### src/rtl/sum_accumulator_if.sv
// Sample/total handshake bundle between the upstream adder, the burst
// accumulator and its downstream consumer.
interface sum_accumulator_if #(
  parameter int WIDTH = 4,
  parameter int ACC_W = 8
);
  logic [WIDTH-1:0] sum;
  logic             cout;
  logic             in_valid;
  logic             in_ready;
  logic [ACC_W-1:0] total;
  logic             ovf;
  logic             out_valid;
  logic             out_ready;

  modport master (
    output sum, cout, in_valid, out_ready,
    input  in_ready, total, ovf, out_valid
  );

  modport slave (
    input  sum, cout, in_valid, out_ready,
    output in_ready, total, ovf, out_valid
  );
endinterface

### src/rtl/sum_accumulator.sv
// Burst accumulator: sums BURST samples of {cout,sum} and hands off the total
// with a sticky overflow flag. Define SUM_ACC_SAT_EN to saturate instead of wrap.
//
//   state | meaning
//   ACCUM | accepting samples, in_ready=1
//   HOLD  | total/ovf presented, out_valid=1, waiting for out_ready
module sum_accumulator #(
  parameter int WIDTH = 4,
  parameter int ACC_W = 8,
  parameter int BURST = 8
) (
  input logic         clk,
  input logic         rst,
  sum_accumulator_if.slave bus
);

  localparam int CNT_W = (BURST > 1) ? $clog2(BURST) : 1;
  localparam logic [CNT_W-1:0] CNT_LAST = CNT_W'(BURST - 1);

  typedef enum logic {ACCUM, HOLD} state_t;

  state_t           state_q, state_d;
  logic [ACC_W-1:0] acc_q, acc_d;
  logic [CNT_W-1:0] cnt_q, cnt_d;
  logic             ovf_q, ovf_d;

  logic [ACC_W:0]   sample_ext;
  logic [ACC_W:0]   acc_sum;
  logic             add_ovf;
  logic [ACC_W-1:0] acc_next;

  assign sample_ext = {{(ACC_W - WIDTH){1'b0}}, bus.cout, bus.sum};
  assign acc_sum    = {1'b0, acc_q} + sample_ext;
  assign add_ovf    = acc_sum[ACC_W];

`ifdef SUM_ACC_SAT_EN
  // once clamped, any further sample overflows again, so acc stays at max
  assign acc_next = add_ovf ? {ACC_W{1'b1}} : acc_sum[ACC_W-1:0];
`else
  assign acc_next = acc_sum[ACC_W-1:0];
`endif

  always_ff @(posedge clk) begin
    if (rst) begin
      state_q <= ACCUM;
      acc_q   <= '0;
      cnt_q   <= '0;
      ovf_q   <= 1'b0;
    end else begin
      state_q <= state_d;
      acc_q   <= acc_d;
      cnt_q   <= cnt_d;
      ovf_q   <= ovf_d;
    end
  end

  always_comb begin
    state_d = state_q;
    acc_d   = acc_q;
    cnt_d   = cnt_q;
    ovf_d   = ovf_q;
    case (state_q)
      ACCUM: begin
        if (bus.in_valid) begin
          acc_d = acc_next;
          ovf_d = ovf_q | add_ovf;
          if (cnt_q == CNT_LAST) begin
            cnt_d   = '0;
            state_d = HOLD;
          end else begin
            cnt_d = cnt_q + CNT_W'(1);
          end
        end
      end
      HOLD: begin
        if (bus.out_ready) begin
          state_d = ACCUM;
          acc_d   = '0;
          cnt_d   = '0;
          ovf_d   = 1'b0;
        end
      end
      default: state_d = ACCUM;
    endcase
  end

  // handshake outputs come straight from the state register
  assign bus.in_ready  = (state_q == ACCUM);
  assign bus.out_valid = (state_q == HOLD);
  assign bus.total     = acc_q;
  assign bus.ovf       = ovf_q;

endmodule
### src/flat_wrapper.sv
// flat-port wrapper written by rule: the top's interface ports become plain ports
module sum_accumulator_flat 
#(
  parameter int WIDTH = 4,
  parameter int ACC_W = 8,
  parameter int BURST = 8
)
  (clk, rst, bus_sum, bus_cout, bus_in_valid, bus_out_ready, bus_in_ready, bus_total, bus_ovf, bus_out_valid);
  sum_accumulator_if #(.WIDTH(WIDTH), .ACC_W(ACC_W)) bus_i ();
  input logic clk;
  input logic rst;
  input wire logic [$bits(bus_i.sum)-1:0] bus_sum;
  input wire logic [$bits(bus_i.cout)-1:0] bus_cout;
  input wire logic [$bits(bus_i.in_valid)-1:0] bus_in_valid;
  input wire logic [$bits(bus_i.out_ready)-1:0] bus_out_ready;
  output wire logic [$bits(bus_i.in_ready)-1:0] bus_in_ready;
  output wire logic [$bits(bus_i.total)-1:0] bus_total;
  output wire logic [$bits(bus_i.ovf)-1:0] bus_ovf;
  output wire logic [$bits(bus_i.out_valid)-1:0] bus_out_valid;
  assign bus_i.sum = bus_sum;
  assign bus_i.cout = bus_cout;
  assign bus_i.in_valid = bus_in_valid;
  assign bus_i.out_ready = bus_out_ready;
  assign bus_in_ready = bus_i.in_ready;
  assign bus_total = bus_i.total;
  assign bus_ovf = bus_i.ovf;
  assign bus_out_valid = bus_i.out_valid;
  sum_accumulator #(.WIDTH(WIDTH), .ACC_W(ACC_W), .BURST(BURST)) u_core (.clk(clk), .rst(rst), .bus(bus_i));
endmodule
### config.mk
export PLATFORM = asap7
export DESIGN_NAME = sum_accumulator_flat
export DESIGN_NICKNAME = d
export VERILOG_FILES = /design/src/rtl/sum_accumulator_if.sv /design/src/rtl/sum_accumulator.sv /design/src/flat_wrapper.sv
export SDC_FILE = /design/constraint.sdc
export NUM_CORES = 1
export LEC_CHECK = 0
export BUFFER_PORTS_ARGS = -buffer_cell BUFx2_ASAP7_75t_R
export CORE_MARGIN = 1.2
export CORE_UTILIZATION = 50
export CORNER = BC
export CTS_BUF_LIST = BUFx4_ASAP7_75t_R
export DETAILED_ROUTE_END_ITERATION = 6
export PLACE_DENSITY_LB_ADDON = 0.2
export SYNTH_ARGS = -nofsm -noshare
export SYNTH_HDL_FRONTEND = slang
export SYNTH_SLANG_ARGS = --single-unit
export TNS_END_PERCENT = 5
### constraint.sdc
# times in ps, capacitances in fF
create_clock -name clk -period 410 [get_ports clk]
set_clock_uncertainty 10 [all_clocks]
set_input_delay 61.5 -clock clk [delete_from_list [all_inputs] [get_ports clk]]
set_output_delay 61.5 -clock clk [all_outputs]
set_load 0.5 [all_outputs]
### asap7_excerpts/config.mk
# From asap7/config.mk (excerpt)
# A value set with ?= is a default, which the design's own settings replace.
export DONT_USE_CELLS          = *x1p*_ASAP7* *xp*_ASAP7*
export DONT_USE_CELLS          += SDF* ICG*
export MIN_ROUTING_LAYER       ?= M2
export MIN_CLK_ROUTING_LAYER   ?= M4
export MAX_ROUTING_LAYER       ?= M7
### asap7_excerpts/tech.lef
# From asap7/lef/asap7_tech_1x_201209.lef (excerpt)
LAYER M1
  TYPE ROUTING ;
  DIRECTION VERTICAL ;
  PITCH 0.036 ;
  WIDTH 0.018 ;
END M1
LAYER M2
  TYPE ROUTING ;
  DIRECTION HORIZONTAL ;
  WIDTH 0.018 ;
  PITCH 0.045 0.036 ;
END M2
LAYER M3
  TYPE ROUTING ;
  DIRECTION VERTICAL ;
  PITCH 0.036 ;
  WIDTH 0.018 ;
END M3
LAYER M4
  TYPE ROUTING ;
  DIRECTION HORIZONTAL ;
  PITCH 0.048 ;
  WIDTH 0.024 ;
END M4
LAYER M5
  TYPE ROUTING ;
  DIRECTION VERTICAL ;
  PITCH 0.048 ;
  WIDTH 0.024 ;
END M5
LAYER M6
  TYPE ROUTING ;
  DIRECTION HORIZONTAL ;
  PITCH 0.064 ;
  WIDTH 0.032 ;
END M6
LAYER M7
  TYPE ROUTING ;
  DIRECTION VERTICAL ;
  PITCH 0.064 ;
  WIDTH 0.032 ;
  TYPE ROUTING ;
  DIRECTION VERTICAL ;
END M7
# From asap7/lef/asap7sc7p5t_28_R_1x_220121a.lef (excerpt)
SITE asap7sc7p5t
  CLASS CORE ;
  SIZE 0.054 BY 0.270 ;
END asap7sc7p5t
### asap7_excerpts/setRC.tcl
# From asap7/setRC.tcl (excerpt)
# kohm/um and fF/um, for estimates until the routed wires are extracted.
set_layer_rc -layer M2 -resistance 4.62311E-02 -capacitance 1.84542E-01
set_layer_rc -layer M3 -resistance 3.63251E-02 -capacitance 1.53955E-01
set_layer_rc -layer M4 -resistance 2.03083E-02 -capacitance 1.89434E-01
set_layer_rc -layer M5 -resistance 1.93005E-02 -capacitance 1.71593E-01
set_layer_rc -layer M6 -resistance 1.18619E-02 -capacitance 1.76146E-01
set_layer_rc -layer M7 -resistance 1.25311E-02 -capacitance 1.47030E-01
set_wire_rc -signal -resistance 3.23151E-02 -capacitance 1.73323E-01
set_wire_rc -clock -resistance 5.13971E-02 -capacitance 1.44549E-01
### asap7_excerpts/cells.lib
/* Parts of the Liberty data used for synthesis and timing (excerpt, values as in the source).
   Cells: for some kinds of gate, the type with the most total area after synthesis of the first
   run. It also covers part of the worst setup path after synthesis of the first run. Some of that
   path's arcs have their delay table, in full. All files have the units and conditions of the
   first. Everything else is left out. */
/* asap7/lib/NLDM/asap7sc7p5t_AO_RVT_FF_nldm_211120.lib.gz */
library (asap7sc7p5t_AO_RVT_FF_nldm_211120) {
  delay_model : table_lookup;
  capacitive_load_unit (1,ff);
  leakage_power_unit : "1pW";
  time_unit : "1ps";
  voltage_unit : "1V";
  input_threshold_pct_fall : 50;
  input_threshold_pct_rise : 50;
  nom_temperature : 0;
  nom_voltage : 0.77;
  output_threshold_pct_fall : 50;
  output_threshold_pct_rise : 50;
  slew_lower_threshold_pct_fall : 10;
  slew_lower_threshold_pct_rise : 10;
  slew_upper_threshold_pct_fall : 90;
  slew_upper_threshold_pct_rise : 90;
  operating_conditions (PVT_0P77V_0C) {
    process : 1;
    temperature : 0;
    voltage : 0.77;
  }
  cell (AO21x1_ASAP7_75t_R) {
    area : 0.08748;
    leakage_power () {
      value : 82.0151;
    }
    pin (Y) {
      direction : output;
      function : "(A1 * A2) + (B)";
    }
    pin (A1) {
      direction : input;
      capacitance : 0.620008;
    }
    pin (A2) {
      direction : input;
      capacitance : 0.634173;
    }
    pin (B) {
      direction : input;
      capacitance : 0.634463;
    }
  }
}
/* asap7/lib/NLDM/asap7sc7p5t_INVBUF_RVT_FF_nldm_220122.lib.gz */
library (asap7sc7p5t_INVBUF_RVT_FF_nldm_211120) {
  cell (INVx1_ASAP7_75t_R) {
    area : 0.04374;
    leakage_power () {
      value : 32.6162;
    }
    pin (Y) {
      direction : output;
      function : "!A";
    }
    pin (A) {
      direction : input;
      capacitance : 0.683716;
    }
  }
}
/* asap7/lib/NLDM/asap7sc7p5t_SIMPLE_RVT_FF_nldm_211120.lib.gz */
library (asap7sc7p5t_SIMPLE_RVT_FF_nldm_250407) {
  lu_table_template (delay_template_7x7) {
    variable_1 : input_net_transition;
    variable_2 : total_output_net_capacitance;
  }
  cell (NAND2x1_ASAP7_75t_R) {
    area : 0.08748;
    pin (Y) {
      direction : output;
      function : "(!A) + (!B)";
      timing () {
        related_pin : "B";
        timing_sense : negative_unate;
        timing_type : combinational;
        cell_rise (delay_template_7x7) {
          index_1 ("5, 10, 20, 40, 80, 160, 320");
          index_2 ("0.72, 1.44, 2.88, 5.76, 11.52, 23.04, 46.08");
          values ( \
            "6.22961, 8.31209, 12.2772, 19.9626, 35.14, 65.3641, 125.764", \
            "7.80387, 9.91639, 13.8902, 21.6295, 36.8554, 67.1283, 127.512", \
            "10.0462, 12.84, 17.2648, 25.0184, 40.2995, 70.6058, 131.058", \
            "13.3297, 16.99, 22.7989, 31.8865, 47.2529, 77.6117, 138.115", \
            "18.2496, 23.0692, 30.6842, 42.7136, 61.0688, 91.7357, 152.261", \
            "25.8527, 32.0535, 42.1948, 58.0262, 82.2779, 119.461, 180.477", \
            "38.1517, 46.3585, 59.5284, 80.5217, 112.785, 161.697, 236.168" \
          );
        }
      }
    }
    pin (A) {
      direction : input;
      capacitance : 1.07898;
    }
    pin (B) {
      direction : input;
      capacitance : 1.08055;
    }
  }
  cell (OR4x1_ASAP7_75t_R) {
    area : 0.10206;
    pin (Y) {
      direction : output;
      function : "(A) + (B) + (C) + (D)";
      timing () {
        related_pin : "D";
        timing_sense : positive_unate;
        timing_type : combinational;
        cell_fall (delay_template_7x7) {
          index_1 ("5, 10, 20, 40, 80, 160, 320");
          index_2 ("0.72, 1.44, 2.88, 5.76, 11.52, 23.04, 46.08");
          values ( \
            "25.4774, 28.3551, 33.0621, 40.9857, 55.1036, 82.0395, 135.341", \
            "26.2724, 29.148, 33.85, 41.7729, 55.8902, 82.8226, 136.125", \
            "27.7786, 30.6621, 35.3639, 43.2724, 57.4055, 84.3501, 137.654", \
            "30.1552, 33.0999, 37.8695, 45.8455, 59.9948, 86.9274, 140.229", \
            "33.5614, 36.5843, 41.473, 49.6212, 63.9987, 91.0379, 144.367", \
            "39.403, 42.5948, 47.7187, 56.1561, 70.6351, 97.8213, 151.307", \
            "50.4451, 53.9127, 59.4377, 68.282, 83.3181, 110.779, 164.325" \
          );
        }
      }
    }
    pin (A) {
      direction : input;
      capacitance : 0.65693;
    }
    pin (B) {
      direction : input;
      capacitance : 0.613645;
    }
    pin (C) {
      direction : input;
      capacitance : 0.612334;
    }
    pin (D) {
      direction : input;
      capacitance : 0.630443;
    }
  }
  cell (XNOR2x2_ASAP7_75t_R) {
    area : 0.16038;
    cell_leakage_power : 154.365;
    leakage_power () {
      value : 154.365;
    }
    pin (Y) {
      direction : output;
      function : "(A * B) + (!A * !B)";
    }
    pin (A) {
      direction : input;
      capacitance : 1.08224;
    }
    pin (B) {
      direction : input;
      capacitance : 1.01434;
    }
  }
}
/* asap7/lib/NLDM/asap7sc7p5t_SEQ_RVT_FF_nldm_220123.lib */
library (asap7sc7p5t_SEQ_RVT_FF_nldm_220123) {
  cell (DFFHQNx1_ASAP7_75t_R) {
    area : 0.2916;
    leakage_power () {
      value : 150.698;
    }
    pin (QN) {
      direction : output;
      function : "IQN";
    }
    pin (CLK) {
      direction : input;
      capacitance : 0.52201;
    }
    pin (D) {
      direction : input;
      capacitance : 0.62135;
    }
    ff (IQN,IQNN) {
      clocked_on : "CLK";
      next_state : "!D";
    }
  }
}
-- Word level (Yosys, flattened, before mapping)
Cells that the tools add are included.
- register bits after elaboration: 13
- logic and storage cells: 26
- output and inout port bits: 11
- reduce and logical (&&, ||, !) cells: 1
- bitwise operators: 2
- mux-type cells: 14
- equal/unequal tests: 3
- $add $sub $neg: 2
- operators with widths (kind ; number):
    $mux 8 ; 2
    $pmux 8 s2 ; 1
    $add 8x5->9 ; 1
    $mux 3 ; 3
    $pmux 3 s2 ; 1
    $mux 1 ; 5
    $ne 2x2->1 const B ; 2
    $pmux 1 s2 ; 2
    $add 3x1->3 const B ; 1
    $eq 3x3->1 const B ; 1
    $reduce_and 2->1 ; 1
    $not 1->1 ; 1
    $or 1x1->1 ; 1

-- Logic depth before layout (Yosys ltp)
Gate-level depths: netlist of the first run.
- word-level depth: 4
- mapped depth: 8
- depth with buffers taken out: 8

-- Worst setup path before layout of the first run
OpenSTA, ideal clock, no wires.
- path kind: input -> register
- start point: input port bus_sum[0]
- end point: register u_core.acc_q[6], in the netlist u_core.bus.total[6]
- library setup time: 15.4 ps
- stages: 7
- required time: 384.6 ps
- data arrival time: 203.7 ps
- path slack: 180.9 ps
- path through: AND2x2 > FAx1 > MAJx2 > MAJx2 > MAJx2 > OR4x1 > NAND2x1
- word-level cells in the longest chain between the ends: 3
- RTL lines (element ; line ; source):
    start: declaration ; flat_wrapper.sv:12 ; input wire logic [$bits(bus_i.sum)-1:0] bus_sum;
    $add 8x5->9 ; sum_accumulator.sv:33 ; assign acc_sum = {1'b0, acc_q} + sample_ext;
    $mux 8 ; sum_accumulator.sv:64 ; if (bus.in_valid) begin
    $pmux 8 s2 ; sum_accumulator.sv:62 ; case (state_q)
    end signal: assignment ; sum_accumulator.sv:46 ; acc_q <= '0;
    end signal: assignment ; sum_accumulator.sv:51 ; acc_q <= acc_d;
    end: declaration ; sum_accumulator.sv:23 ; logic [ACC_W-1:0] acc_q, acc_d;
Every way passes these cells. The select of a mux whose other input is x is not followed.
A chain may end at the register's enable or synchronous reset.

-- Final worst setup path of the first run
- start point: register u_core.acc_q[0], in the netlist u_core.bus.total[0]
- end point: register u_core.ovf_q, in the netlist u_core.bus.ovf
- word-level cells in the longest chain between the ends: 4
- RTL lines (element ; line ; source):
    $add 8x5->9 ; sum_accumulator.sv:33 ;
    $or 1x1->1 ; sum_accumulator.sv:66 ; ovf_d = ovf_q | add_ovf;
    $mux 1 ; sum_accumulator.sv:64 ;
    $pmux 1 s2 ; sum_accumulator.sv:62 ;
    end signal: assignment ; sum_accumulator.sv:53 ; ovf_q <= ovf_d;
    end: declaration ; sum_accumulator.sv:25 ; logic ovf_q, ovf_d;
Every way passes these cells. The select of a mux whose other input is x is not followed.

-- Use of the excerpt's cells after synthesis of the first run
- cells by type (cell ; number ; area of all instances (µm²)):
    DFFHQNx1 ; 13 ; 3.791
    AO21x1 ; 8 ; 0.700
    XNOR2x2 ; 4 ; 0.642
    INVx1 ; 14 ; 0.612
    NAND2x1 ; 6 ; 0.525
    OR4x1 ; 3 ; 0.306
    types not in the excerpt (26) ; 61 ; 6.634
    total ; 109 ; 13.209

-- Worst setup path after synthesis of the first run, arc by arc
OpenSTA, ideal clock, no wires.
- path kind: input -> register
- input arrival: 61.5 ps
- arcs (cell ; arc ; edge in and out ; slew at the input (ps) ; fanout ; output load (fF) ; cell delay (ps)):
    AND2x2 ; B -> Y ; rise -> rise ; 0.0 ; 1 ; 1.65 ; 13.5
    FAx1 ; CI -> CON ; rise -> fall ; 9.2 ; 2 ; 2.25 ; 18.6
    MAJx2 ; B -> Y ; fall -> fall ; 31.4 ; 2 ; 2.32 ; 29.5
    MAJx2 ; C -> Y ; fall -> fall ; 11.5 ; 2 ; 2.00 ; 22.2
    MAJx2 ; C -> Y ; fall -> fall ; 10.9 ; 3 ; 2.32 ; 22.6
    OR4x1 ; D -> Y ; fall -> fall ; 11.4 ; 1 ; 1.08 ; 27.9
    NAND2x1 ; B -> Y ; fall -> rise ; 11.9 ; 1 ; 0.62 ; 7.9
- data arrival time: 203.7 ps
- required time: 384.6 ps
- path slack: 180.9 ps

==> results.cfg, run 1 <==
[pwr]
p_sw_uw = 37.5
p_per_area_nw_per_um2 = 7930
ir_drop_mv = 3.19
combPwrFrac_pct = 27.6
clkPwrFrac_pct = 28.0
p_leak_uw = 0.00972
sw_frac_of_total_pct = 29.8
sequentialPowerShare_pct = 44.5
p_int_uw = 88.2

[sta]
drv_slew = 0
rsz0062_at_grt = false
max_slew_margin_pct = 82.7
fmax_ghz = 4.35
hold_viol = 0
worstMarginPinSlew_ps = 55.2
finalCritPeriodShare_pct = 56.1
min_period_ps = 230
tns_ps = 0
setup_viol = 0

[hold_path]
hp-class = input port to flop

[place]
dpl.hpwl_um = 191
gp_congestion = 0.488
place_inst = 162
numPortBuffers = 19

[floorplan]
die_x_um = 7.54
die_area_um2 = 56.8
core_area_um2 = 24.7
io_pins = 20
die_h_um = 7.54
rows = 18
start_util_pct = 53.5

[detailed_routing]
drtPass1Iterations = 3
wl_m4_um = 18
route.layer.m2.wl_um = 92
wl_m3_um = 111
drcViolationCount = 0
drtIter0Drc = 24
wirelength_um = 230
wl_per_cell_um = 1.39
viasPerCell = 5.89
antenna_left = 0
vias = 977

[clocking]
clockRootBuffer = BUFx4
cts_made_buffers = 3
cts_buffer_depth = 2
cts.clk_slew.worst_paths_ps = 14
cts_tree = built
cts_sinks = 13
hold_buffers = 0
cts_resized = 0
cts_setup_buffers = 0
cts-htree-levels = 1
clkLatencyLatePin_ps = 37

[critical_path]
crit_top_cell = MAJx2
slowest_stage = DFFHQNx1
critPathTopFamily = adder cells
path_max_fanout = 3
cp_data_arrival_time_ps = 247
required_ps = 427
worst-path-buf-inv = 1
criticalPathCategory = flop to flop
end_kind = flop
cp_cell_sequence = INVx1 > AND2x2 > FAx1 > MAJx2 > MAJx2 > MAJx2 > OR4x1 > AOI21x1
critPathLaunchType = flop
slowest_delay_ps = 43

[yosys]
synth_area_um2 = 13.2
syn_inst = 109
yosysSeqAreaShare_pct = 28.7
synthFlopType = DFFHQNx1
ys_seq_elements = 13
ys_types = 32
synth_fp_nets = 119
yosys_warnings = 1
avgSynthCellArea_um2 = 0.121
synthArstFlopShare_pct = 0

[grt]
grt_util_all_layers_pct = 5.43
grt_overflow_total = 0
grt_first_pass_wirelength_um = 406
grt_pass1_vias = 971
grt_max_degree = 10

[final_layout]
area_delta_synth_final_pct = 20.0
antenna_cells = 0
fin_cells = 166
final_nets = 141
post-route-util_pct = 64.2
layout-drive-gt1-share_pct = 40.0

[outcome]
status = finished, final reports clean

[run]
drv_cap = 0
placed cells by master, fill, tap and decap left out, drive strengths merged:
| master | count |
|---|---|
| BUF | 22 |
| INV | 20 |
| DFFHQN | 13 |
| AO21 | 8 |
| AND2 | 7 |
| NAND2 | 7 |
| AOI21 | 6 |
| NOR2 | 6 |
| OR3 | 6 |
| AND3 | 5 |
| XNOR2 | 4 |
| OA21 | 4 |
| MAJ | 4 |
| OR4 | 3 |
| OAI21 | 2 |
| AO32 | 2 |
| AOI211 | 1 |
| AO211 | 1 |
| AOI22 | 1 |
| AO22 | 1 |
| AO221 | 1 |
| OR5 | 1 |
| OA31 | 1 |
| XOR2 | 1 |
| OAI22 | 1 |
| OR2 | 1 |
| FA | 1 |
path summary, 6_finish.rpt:
kind	from	end	slack (ps)	cells after the start
max	u_core.bus.total[0]	u_core.bus.ovf	180	8
min	rst	u_core.bus.total[0]	26	2
max reg2reg	u_core.bus.total[0]	u_core.bus.ovf	180	8
min reg2reg	u_core.bus.ovf	u_core.bus.ovf	26	1
worst register-to-register path: stages (launching register included):
cell and delay (ps):
DFFHQNx1 43, INVx1 16, AND2x2 18, FAx1 20, MAJx2 30, MAJx2 23
MAJx2 23, OR4x1 28, AOI21x1 9
layer usage:
layer  up-vias  global-route usage [%]  share of wire, %
M3          47                    10.7                48
M6           0                       0                 0
M1         410                       -                 -
M2         509                    11.3                40
M7           -                       0                 0
M4          11                    2.01               7.8
M5           0                    2.50               3.0
power groups by stage:
stage                     Clock [µW]  Combinational (µW)  Sequential, µW
after floorplan                    0                27.2            57.0
after global placement             0                34.5            57.4
after detailed placement           0                34.7            57.5
after CTS                       35.5                34.8            55.9
after global routing            37.0                36.7            56.2
final                           35.2                34.7            55.9
synthesized netlist by cell type (2+ instances only):
master    instances  area (µm²)
INVx2             4       0.233
MAJx2             4       0.525
AO32x1            2       0.233
OAI21x1           2       0.233
OR3x1             6       0.525
XNOR2x2           4       0.642
OA21x2            4       0.408
NAND2x1           6       0.525
NOR2x1            6       0.525
AOI21x1           6       0.700
AO21x1            8       0.700
AND2x2            6       0.525
AND3x1            5       0.437
DFFHQNx1         13        3.79
OR4x1             3       0.306
INVx1            14       0.612
cells by family after synthesis:
logic type               count (synthesis)  synth area share [%]
AND/OR/NAND/NOR                         36                  25.3
adder cells (fa/ha/maj)                  5                  5.52
XOR/XNOR                                 5                  6.07
buffers and inverters                   21                  8.17
flip-flops                              13                  28.7
AO/OA/AOI/OAI                           29                  26.3
flip-flops by register name (all words and copies together), names as in the netlist:
signal and cells:
u_core.cnt_q 3, u_core.bus.total 8, u_core.bus.ovf 1, u_core.bus.out_valid 1
final cells by class:
class / instances / area (µm²)
inverter: 19 / 0.919
timing repair buffer: 19 / 1.39
multi-input combinational: 75 / 8.34
fill: 132 / 8.82
clock inverter: 1 / 0.0583
clock buffer: 3 / 0.306
tap: 36 / 1.05
sequential: 13 / 3.79
per-stage QoR:
step	total power, µW	cell area [µm²]	setup WS, ps	hold WS [ps]
after floorplan	84.2	13.2	181	25.3
after global placement	91.9	15.5	164	26.6
after detailed placement	92.2	15.5	162	26.5
after CTS	126	15.8	180	24.9
after global routing	130	15.8	171	25.6
final	126	15.8	180	25.7
Note: power is estimated with default switching activity, not from simulation.
==> inputs of run 2 (changes only) <==
clock period = 240 ps   (was 410 ps; I/O delays follow)
==> results.cfg, run 2 (same netlist as run 1, synthesis figures left out) <==
[sta]
finalCritPeriodShare_pct = 96.3
tns_ps = 0
hold_viol = 0
setup_viol = 0
fmax_ghz = 4.32
max_slew_margin_pct = 82.5
fin_ws_ps = 8.76
drv_slew = 0
worstMarginPinSlew_ps = 56.1
rsz0062_at_grt = false
min_period_ps = 231

[final_layout]
fin_cells = 166
area_delta_synth_final_pct = 20.0
largest_reg_flops = 8
layout-drive-gt1-share_pct = 40.0
final_nets = 141
fillCellCount = 146
mostFrequentLayoutCell = BUFx2
antenna_cells = 0
final_cell_mix = BUFx2 (19), INVx1 (14), DFFHQNx1 (13)

[critical_path]
path_max_fanout = 3
required_ps = 257
rr_endpoint = u_core.bus.ovf
worstSetupEndpoint = u_core.bus.ovf
crit_start = u_core.bus.total[0]
critPathLaunchType = flop
cp_data_arrival_time_ps = 248
reg2reg_slack_ps = 9
rr_worst_depth = 8
worstReg2RegStart = u_core.bus.total[0]
end_kind = flop
criticalPathCategory = flop to flop

[clocking]
cts-htree-levels = 1
cts_setup_buffers = 0
cts_resized = 0
clockRootBuffer = BUFx4
cts_made_buffers = 3
cts_buffer_depth = 2
cts.clk_slew.worst_paths_ps = 14
cts_tree = built
cts_sinks = 13
hold_buffers = 0
clkLatencyLatePin_ps = 37

[pwr]
sw_frac_of_total_pct = 30.0
p_per_area_nw_per_um2 = 13600
clkPwrFrac_pct = 27.9
ir_drop_mv = 6.64
combPwrFrac_pct = 27.7
power_uw = 215
p_sw_uw = 64.5
p_int_uw = 151
p_leak_uw = 0.00972
sequentialPowerShare_pct = 44.4

[detailed_routing]
drtPass1Iterations = 2
drtIter0Drc = 1
viasPerCell = 6.13
wl_per_cell_um = 1.46
wl_m3_um = 117
antenna_left = 0
route.layer.m2.wl_um = 95
highest-signal-layer = M5
drcViolationCount = 0
wl_m4_um = 23
wirelength_um = 243
vias = 1018

[floorplan]
start_util_pct = 53.5
die_area_um2 = 56.8
core_area_um2 = 24.7
die_h_um = 7.54
rows = 18
die_x_um = 7.54
io_pins = 20

[grt]
grt_util_all_layers_pct = 5.54
grt_overflow_total = 0
grt_max_degree = 10
grt_pass1_vias = 997
grt_first_pass_wirelength_um = 419

[place]
dpl_worst_slack_ps = 10.0
place_inst = 162
gp_congestion = 0.471
dpl.hpwl_um = 196
numPortBuffers = 19

[run]
drv_cap = 0

[outcome]
status = finished, final reports clean

[hold_path]
hp-class = input port to flop
## run 2: power groups by stage
stage / clock network (µW) / logic, µW / registers [µW]
2_1_floorplan: 0 / 46.5 / 97.3
3_3_place_gp: 0 / 58.9 / 98.0
3_5_place_dp: 0 / 59.6 / 98.1
4_1_cts: 60.0 / 59.9 / 95.6
5_1_grt: 63.3 / 62.5 / 96.0
6_report: 60.1 / 59.7 / 95.5
## run 2: worst max-delay path, stage by stage, from the launching register on
cell      delay, ps
DFFHQNx1         42
INVx1            15
AND2x2           18
FAx1             20
MAJx2            30
MAJx2            23
MAJx2            23
OR4x1            29
AOI21x1           9
## run 2: per-stage QoR
step                      utilization, %  hold slack, ps  cell area [µm²]
after global placement              62.8            26.2             15.5
final                               64.2           0.795             15.8
after CTS                           64.2           0.721             15.8
after detailed placement            62.8            26.5             15.5
after floorplan                        -            22.3             13.2
after global routing                64.2           0.365             15.8
## run 2: worst min-delay path by stage
stage,to,from,cells past startpoint,slack (ps)
2_1_floorplan,u_core.bus.total[0],rst,1,22
3_3_place_gp,u_core.bus.ovf,u_core.bus.ovf,1,26
3_5_place_dp,u_core.bus.ovf,u_core.bus.ovf,1,26
6_report,u_core.bus.total[0],rst,2,0.8
4_1_cts,u_core.bus.total[0],rst,2,0.7
5_1_grt,u_core.bus.total[0],rst,2,0.4
## run 2: area by class of cell
cell class              count  area, µm²  area share [%]
flip-flops and latches     13       3.79            23.9
repair buffers             19       1.39            8.74
multi-input cells          75       8.34            52.6
clock inverters             1     0.0583           0.368
well taps                  36       1.05            6.62
inverters                  19      0.919            5.80
clock buffers               3      0.306            1.93
## run 2: layer usage
layer,track usage (%),up-vias
M7,0,-
M6,0,0
M5,1.77,0
M4,2.51,9
M3,11.5,43
M2,11.0,556
M1,-,410
